[config.mk]
export PLATFORM = asap7
export DESIGN_NAME = serial_add_ctrl
export DESIGN_NICKNAME = d
export VERILOG_FILES = /design/src/rtl/serial_add_pkg.sv /design/src/rtl/bit_serial_fa.sv /design/src/rtl/serial_add_ctrl.sv
export SDC_FILE = /design/constraint.sdc
export NUM_CORES = 1
export LEC_CHECK = 0
export BUFFER_PORTS_ARGS = -buffer_cell BUFx2_ASAP7_75t_R
export CAP_MARGIN = 10
export CORE_ASPECT_RATIO = 0.6
export CORE_MARGIN = 0.75
export CORE_UTILIZATION = 35
export CORNER = BC
export DETAILED_ROUTE_END_ITERATION = 12
export PLACE_DENSITY_LB_ADDON = 0.15
export SETUP_SLACK_MARGIN = 40.0
export SLEW_MARGIN = 10
export SYNTH_ARGS = -nofsm -noshare
export SYNTH_HDL_FRONTEND = slang
export SYNTH_SLANG_ARGS = --single-unit
export TNS_END_PERCENT = 30
[constraint.sdc]
# times in ps, capacitances in fF
create_clock -name clk -period 450 [get_ports clk]
set_clock_uncertainty 5 [all_clocks]
set_input_delay 135 -clock clk [delete_from_list [all_inputs] [get_ports clk]]
set_output_delay 135 -clock clk [all_outputs]
set_load 2 [all_outputs]
[src/rtl/serial_add_pkg.sv]
// rtl/serial_add_pkg.sv - shared state encoding and defaults for the bit-serial adder
package serial_add_pkg;

  typedef enum logic [1:0] {
    IDLE = 2'd0,
    RUN  = 2'd1,
    DONE = 2'd2
  } state_e;

  localparam int DEFAULT_WIDTH = 4;

endpackage

[src/rtl/bit_serial_fa.sv]
// rtl/bit_serial_fa.sv - combinational 1-bit full-adder cell
module bit_serial_fa (
  input  logic x,
  input  logic y,
  input  logic z,
  output logic s,
  output logic co
);

  always_comb begin
    s  = x ^ y ^ z;
    co = (x & y) | (x & z) | (y & z);
  end

endmodule

[src/rtl/serial_add_ctrl.sv]
// rtl/serial_add_ctrl.sv - bit-serial adder controller, one sum bit per cycle LSB first
module serial_add_ctrl
  import serial_add_pkg::*;
#(
  parameter int WIDTH = DEFAULT_WIDTH
) (
  input  logic             clk,
  input  logic             rst_n,
  input  logic             start,
  input  logic [WIDTH-1:0] a,
  input  logic [WIDTH-1:0] b,
  input  logic             cin,
  output logic             ready,
  output logic             busy,
  output logic             done,
  output logic [WIDTH-1:0] sum,
  output logic             cout
);

  localparam int CNT_W = $clog2(WIDTH + 1);

  state_e           state_q, state_d;
  logic [CNT_W-1:0] cnt_q, cnt_d;
  logic             carry_q, carry_d;
  logic [WIDTH-1:0] a_q, a_d;
  logic [WIDTH-1:0] b_q, b_d;
  logic [WIDTH-1:0] sum_q, sum_d;
  logic             cout_q, cout_d;
  logic             done_q, done_d;

  logic fa_s;
  logic fa_co;

  bit_serial_fa u_fa (
    .x  (a_q[0]),
    .y  (b_q[0]),
    .z  (carry_q),
    .s  (fa_s),
    .co (fa_co)
  );

  always_comb begin
    state_d = state_q;
    cnt_d   = cnt_q;
    carry_d = carry_q;
    a_d     = a_q;
    b_d     = b_q;
    sum_d   = sum_q;
    cout_d  = cout_q;
    done_d  = 1'b0;

    case (state_q)
      IDLE: begin
        if (start) begin
          a_d     = a;
          b_d     = b;
          carry_d = cin;
          cnt_d   = '0;
          sum_d   = '0;
          cout_d  = 1'b0;
          state_d = RUN;
        end
      end
      RUN: begin
        // Each new bit enters at the MSB so the first (LSB) bit ends at index 0.
        a_d     = a_q >> 1;
        b_d     = b_q >> 1;
        sum_d   = {fa_s, sum_q[WIDTH-1:1]};
        carry_d = fa_co;
        cnt_d   = cnt_q + CNT_W'(1);
        if (cnt_q == CNT_W'(WIDTH - 1)) begin
          cout_d  = fa_co;
          done_d  = 1'b1;
          state_d = DONE;
        end
      end
      DONE: begin
        state_d = IDLE;
      end
      default: begin
        state_d = IDLE;
      end
    endcase
  end

  always_ff @(posedge clk or negedge rst_n) begin
    if (!rst_n) begin
      state_q <= IDLE;
      cnt_q   <= '0;
      carry_q <= 1'b0;
      a_q     <= '0;
      b_q     <= '0;
      sum_q   <= '0;
      cout_q  <= 1'b0;
      done_q  <= 1'b0;
    end else begin
      state_q <= state_d;
      cnt_q   <= cnt_d;
      carry_q <= carry_d;
      a_q     <= a_d;
      b_q     <= b_d;
      sum_q   <= sum_d;
      cout_q  <= cout_d;
      done_q  <= done_d;
    end
  end

  always_comb begin
    ready = (state_q == IDLE);
    busy  = (state_q == RUN);
    done  = done_q;
    sum   = sum_q;
    cout  = cout_q;
  end

endmodule

# == Yosys cells after proc, flatten, opt, wreduce, memory -nomap -nowiden ==
# Index checks and enable logic that the tools add are counted.
# classes
reduce_logical,5
n_mux,18
bitwise,7
n_eq_ne,4
addsub,1
# ops
op,n
4-bit one-hot mux with 2 select lines,3
4-bit two-way mux,3
3-bit one-hot mux with 2 select lines,1
1-bit two-way mux,5
2-bit two-way mux,2
1-bit one-hot mux with 2 select lines,2
2-bit one-hot mux with 2 select lines,1
2-bit AND reduction,2
"3-bit by 1-bit adder with 3-bit output, second input constant",1
1-bit AND,3
"3-bit by 2-bit == test with 1-bit output, second input constant",1
3-bit two-way mux,1
3-bit AND reduction,1
"2-bit by 1-bit == test with 1-bit output, second input constant",1
2-bit logical NOT,1
"2-bit by 1-bit inequality test with 1-bit output, second input constant",1
"2-bit inequality test, second input constant",1
1-bit bitwise OR,2
2-bit nonzero test,1
1-bit bitwise XOR,2
# totals
ff_bits,20
wordCells,43
in_bits,12

# == Depth between registers and ports, before layout ==
# Gate-level depths: netlist (run 1).
# depth
ltp_word,5
depth_mapped,6
mapped_depth_nobuf,5

# == Cells and area by module ==
# Synthesis (run 1) repeated with hierarchy kept, for this count alone.
# hier_totals
cells_unflattened,101
hier_area_um2,14.886
# by_module_without_submodules
module,area_each_um2,seq_area_each_um2,n_inst,cells_each
serial_add_ctrl,14.536,7.582,1,98
bit_serial_fa,0.350,0.000,1,3

# == Least setup slack after synthesis (run 1) ==
# No wires, ideal clock.
# synth_timing
path_type,reg2out
from,reg state_q[1]
to,out ready
path_stages_with_launch,3
arrival_ps,92.5
t_required_ps,310.0
path_slack_ps,217.5
path_cell_list,DFFASRHQNx1 BUFx2 AND2x2
# synth_between
elab_chain_cells,1
# synth_lines
element,line_no,source
from (decl),serial_add_ctrl.sv:22,"state_e state_q, state_d;"
from (signal assigned),serial_add_ctrl.sv:97,state_q <= state_d;
2-bit logical NOT,serial_add_ctrl.sv:109,ready = (state_q == IDLE);
to (decl),serial_add_ctrl.sv:13,"output logic ready,"
# Every way passes these cells.

# == Worst setup path in the final report (run 1) ==
# layout_timing
from,reg state_q[0]
to,out busy
# layout_between
elab_chain_cells,1
# layout_lines
element,line_no,source
2-bit by 1-bit == test with 1-bit output,serial_add_ctrl.sv:110,busy = (state_q == RUN);
to (decl),serial_add_ctrl.sv:14,"output logic busy,"
# Every way passes these cells.

==> results of run 1 <==
routing by layer:
layer / GRT usage (%) / wire length (um) / up-vias
M7: 0 / 0 / -
M6: 0 / 0 / 0
M5: 1.03 / 7 / 0
M4: 2.62 / 29 / 13
M3: 10.5 / 123 / 83
M2: 13.0 / 109 / 562
M1: - / - / 397
synth_stat cells (2+ instances only):
master       count  area [um2]
OA211x2          5       0.583
AO21x1           7       0.612
DFFASRHQNx1     20        7.58
INVx1           20       0.875
AND3x1           5       0.437
AO32x1           5       0.583
OA21x2           4       0.408
BUFx6f           2       0.292
NOR2x1           4       0.350
AND2x2           3       0.262
AOI21x1          6       0.700
OR3x1            5       0.437
final timing paths:
check | slack, ps | cells past startpoint | to
min | 34 | 1 | b_q[2]$_DFFE_PN0P_
max reg2reg | 257 | 3 | sum[2]$_DFFE_PN0P_
max | 121 | 4 | busy
min reg2reg | 34 | 1 | b_q[2]$_DFFE_PN0P_
min in group asynchronous | 100 | 1 | sum[2]$_DFFE_PN0P_
max in group asynchronous | 324 | 1 | cnt_q[2]$_DFFE_PN0P_
report_power, final:
| part | total, uW | internal (uW) | switching, uW |
|---|---|---|---|
| logic | 175 | 93.0 | 82.4 |
| registers | 136 | 103 | 32.9 |
| clock network | 39.5 | 19.0 | 20.5 |
sequential cells by signal, summed over array words and instances (netlist names):
register,count
cnt_q,3
carry_q,1
sum,4
state_q,2
a_q,4
b_q,4
cout,1
done,1
cell type report:
type,count,share of cell area (%)
Inverter,22,5.75
Tap cell,36,5.83
Timing Repair Buffer,19,7.70
Sequential cell,20,42.1
Clock buffer,4,2.19
Tie cell,20,4.86
Multi-Input combinational cell,54,31.5
metrics by stage:
stage	hold slack, ps	util [%]	total power, uW	instance area (um2)	instances
2_1_floorplan	32.2	-	297	15.8	120
3_3_place_gp	34.2	43.0	315	17.6	171
3_5_place_dp	33.7	43.0	315	17.6	171
4_1_cts	34.2	43.9	355	18.0	175
5_1_grt	36.2	43.9	369	18.0	175
6_report	33.8	43.9	351	18.0	175
worst max-delay path, stage by stage (launching register included):
cell         delay [ps]
DFFASRHQNx1          78
INVx5                17
NAND2x1              20
INVx2                17
BUFx2                20
logic make-up after synthesis:
| kind of cell | count (synthesis) | synth area share, % |
|---|---|---|
| xor+xnor | 2 | 2.14 |
| fa+ha+maj | 1 | 0.877 |
| other cells | 1 | 0.292 |
| simple gates | 20 | 12.0 |
| flops | 20 | 50.7 |
| buf+inv | 26 | 11.1 |
| compound gates | 31 | 22.9 |
==> impl_metrics.toml, run 1 <==
[sta]
setup_violations = 0
fin_crit_sh_pct = 73.1
fin_tns_setup_ps = 0
max_freq_ghz = 3.04
hold_viol_final = 0
worst_slack_ps = 121
finalMaxSlewViolations = 0
worst_slew_pin_slew_ps = 86.6
fin_crit_ps = 329
maxSlewHeadroom_pct = 72.9
rsz0062_at_grt = "false"

[synth]
syn_inst = 101
yosysSeqAreaShare_pct = 50.7
synthArstFlopShare_pct = 100
ys_types = 27
avgSynthCellArea_um2 = 0.148
synthesis.area_um2 = 15.0
ys_ff_latch = 20
ys_warn_count = 1
ys.flop_type = "DFFASRHQNx1"

[clock_network]
cts_resized = 0
cts-buffers-inserted = 3
clock_path_buffers = 2
cts_tree = "built"
cts-root-buf = "BUFx2"
clk_pin_slew_ps = 25
holdBufCountCts = 0
clock_sinks = 20
clkLatencyLatePin_ps = 34
post_cts.repair.setup_buffers = 0
cts.htree.levels = 1

[routing]
route.detailed.drc = 0
wire_per_inst_um = 1.54
vias = 1055
drt-total-wl_um = 269
vias_per_cell = 6.03
drt_iter0_markers = 20
dr.pass1.iters = 4
final_antenna_net_count = 0

[run]
drv_cap = 0

[power_and_ir_drop]
p_per_area_nw_per_um2 = 19500
cellLeakagePower_uw = 0.00745
peakVddDrop_mv = 3.47

[floorplan]
core_area_um2 = 40.9
num_io_pins = 20
fp.dieW_um = 9.94
floorplan.initialDensity_pct = 36.5
die_h_um = 6.56
dieArea_um2 = 65.2
num_rows = 18

[worst_setup_path]
crit_start = "state_q[0]$_DFFE_PN0P_"
r2r_start = "state_q[0]$_DFFE_PN0P_"
crit_fanout = 11
crit_arrival_ps = 189
critPathLaunchType = "register"
criticalPathCategory = "reg -> out"
endpoint_kind = "output pin"
cp_data_required_time_ps = 310

[grt]
grt_pass1_wl_um = 453
grt_pass1_vias = 979
track_usage_pct = 5.56
grt_overflow = 0
grt_start_max_net_pins = 21

[cells_and_area]
multi_input_area_um2 = 5.67
final_common_cell = "BUFx2"
final-seq-area_um2 = 7.58
diodes = 0
layout_common_cells = "22 x BUFx2, 20 x INVx1, 20 x DFFASRHQNx1, 20 x TIEHIx1, 7 x AO21x1"
n_fill_cell = 229
syn_to_final_growth_pct = 20.3
drive_gt1_share_pct = 28.8
nets = 152

[min_path]
worstHoldStart = "b_q[2]$_DFFE_PN0P_"
hp-class = "reg -> reg"

[placement]
dpl.hpwl_um = 201
preCtsSetupSlack_ps = 162
gp_congestion = 0.552
place.port_buffers = 19

[run_status]
status = "completed"
(Power assumes the default switching activity.)
==> inputs of run 2 (changes only) <==
ABC_AREA = 1   (was default)
clock period = 320 ps   (was 450 ps; I/O delays follow)
==> impl_metrics.toml, run 2 <==
[cells_and_area]
syn_to_final_growth_pct = 20.9
n_fill_cell = 234
layout_common_cells = "22 x BUFx2, 20 x DFFASRHQNx1, 20 x TIEHIx1, 16 x AOI21x1, 12 x INVx1"
drive_gt1_share_pct = 30.9
fin_area_um2 = 18.6
nets = 152
diodes = 0
final_common_cell = "BUFx2"

[placement]
dpl.hpwl_um = 179
place_area_um2 = 18.2
place.port_buffers = 19
gp_congestion = 0.519
preCtsSetupSlack_ps = 90.9

[worst_setup_path]
critPathBufInv = 2
cp_data_required_time_ps = 219
criticalPathCategory = "reg -> out"
cpMaxStageDelayCell = "DFFASRHQNx1"
crit_fanout = 11
critPathLaunchType = "register"
critical-path-top-delay-family = "flip-flops"
max_stage_delay_ps = 61
path_cells = "INVx1, NOR2x1, BUFx2"
crit_arrival_ps = 169
endpoint_kind = "output pin"

[floorplan]
floorplan.initialDensity_pct = 37.1
dieArea_um2 = 66.8
fp.dieW_um = 10.1
num_rows = 18
num_io_pins = 20
die_h_um = 6.64
core_area_um2 = 41.5

[power_and_ir_drop]
p_per_area_nw_per_um2 = 28700
cellLeakagePower_uw = 0.00807
p_total_uw = 535
peakVddDrop_mv = 4.43

[grt]
grt_pass1_vias = 938
grt_overflow = 0
grt_pass1_wl_um = 418
track_usage_pct = 5.12
grt_start_max_net_pins = 21

[synth]
ys_ff_latch = 20
ys_warn_count = 1
synthesis.area_um2 = 15.4
synthTopCellsByCount = "20 x DFFASRHQNx1, 16 x AOI21x1, 12 x INVx1, 8 x AND2x2"
synth_top_area_share_pct = 49.2
synth_most_common_cell = "DFFASRHQNx1"
ys_types = 19
synthArstFlopShare_pct = 100
yosysTopAreaCell = "DFFASRHQNx1"
ys.flop_type = "DFFASRHQNx1"
yosysSeqAreaShare_pct = 49.2
synth.area.top_cells = "DFFASRHQNx1 49%, AOI21x1 12%, AND2x2 4.5%, AO22x1 4.3%, NAND2x1 4.0%"
syn_inst = 100
avgSynthCellArea_um2 = 0.154

[sta]
rsz0062_at_grt = "false"
finalMaxSlewViolations = 0
setup_violations = 0
maxSlewHeadroom_pct = 70.6
fin_crit_ps = 270
fin_tns_setup_ps = 0
fin_crit_sh_pct = 84.3
hold_viol_final = 0
hold_ws_ps = 41.9
max_freq_ghz = 3.71
worst_slack_ps = 50.1
worst_slew_pin_slew_ps = 94.1

[run]
drv_cap = 0

[routing]
route.m4.wl_um = 23
route.detailed.drc = 0
drt_iter0_markers = 16
drt-total-wl_um = 239
wl_m2_um = 104
vias_per_cell = 5.58
vias = 977
routed-wl-m3_um = 108
dr.pass1.iters = 2
final_antenna_net_count = 0
wire_per_inst_um = 1.37

[clock_network]
cts-root-buf = "BUFx2"
holdBufCountCts = 0
clock_path_buffers = 2
clk_pin_slew_ps = 26
post_cts.repair.setup_buffers = 0
clkLatencyLatePin_ps = 34
clock_sinks = 20
cts_resized = 0
cts.htree.levels = 1
cts-buffers-inserted = 3
cts_tree = "built"

[run_status]
status = "completed"

[min_path]
hp-class = "reg -> reg"
## run 2: cell types whose count changed after synthesis, sizes merged, moves of 5 or more
cell	change
AO32	-5
INV	-9
OA211	-5
OR3	-5
AND2	+5
AOI21	+10
NAND2	+8
## run 2: area by class of cell
cell class	count	area (um2)	share of cell area [%]
multi-input combinational	62	6.63	35.6
sequential	20	7.58	40.7
inverter	13	0.612	3.29
clock buffer	4	0.394	2.11
tie	20	0.875	4.70
timing repair buffer	20	1.47	7.91
tap	36	1.05	5.64
## run 2: worst reg2reg max path, stage by stage (launching register included)
cell and delay [ps]:
DFFASRHQNx1 59, INVx4 12, OAI21x1 33, BUFx3 40, AND2x2 20, AOI21x1 8
## run 2: power breakdown
part	switching [uW]	internal [uW]
combinational	161	132
clock	29.3	26.8
sequential	35.2	150
total	225	309
## run 2: kinds of logic after synthesis
| group | synth area share (%) |
|---|---|
| AOI/OAI and AO/OA | 22.7 |
| and+or+nand+nor | 17.2 |
| DFF | 49.2 |
| buffers and inverters | 7.39 |
| xor gates and xnor gates | 3.13 |
| other | 0.284 |
## run 2: worst paths after layout
path,from,end,slack (ps),cells past startpoint
hold / removal,sum[0]$_DFFE_PN0P_,sum[0]$_DFFE_PN0P_,42,2
setup / recovery,state_q[1]$_DFFE_PN0P_,busy,50,3
setup reg to reg,state_q[0]$_DFFE_PN0P_,b_q[2]$_DFFE_PN0P_,130,5
hold reg to reg,sum[0]$_DFFE_PN0P_,sum[0]$_DFFE_PN0P_,42,2
min in group asynchronous,rst_n,a_q[3]$_DFFE_PN0P_,61,1
max in group asynchronous,rst_n,a_q[0]$_DFFE_PN0P_,233,1
## run 2: metrics by stage
step / std cells / util [%]
after floorplan: 119 / -
after global placement: 171 / 44.0
after detailed placement: 171 / 44.0
after CTS: 175 / 44.9
after global routing: 175 / 44.9
final: 175 / 44.9
## run 2: per-layer routing
layer	part of all wire [%]	track usage (%)	vias to the layer above
M1	-	-	376
M6	0	0	0
M4	9.6	2.66	9
M5	1.3	0.946	0
M3	45	10.1	44
M2	44	11.4	548
M7	0	0	-
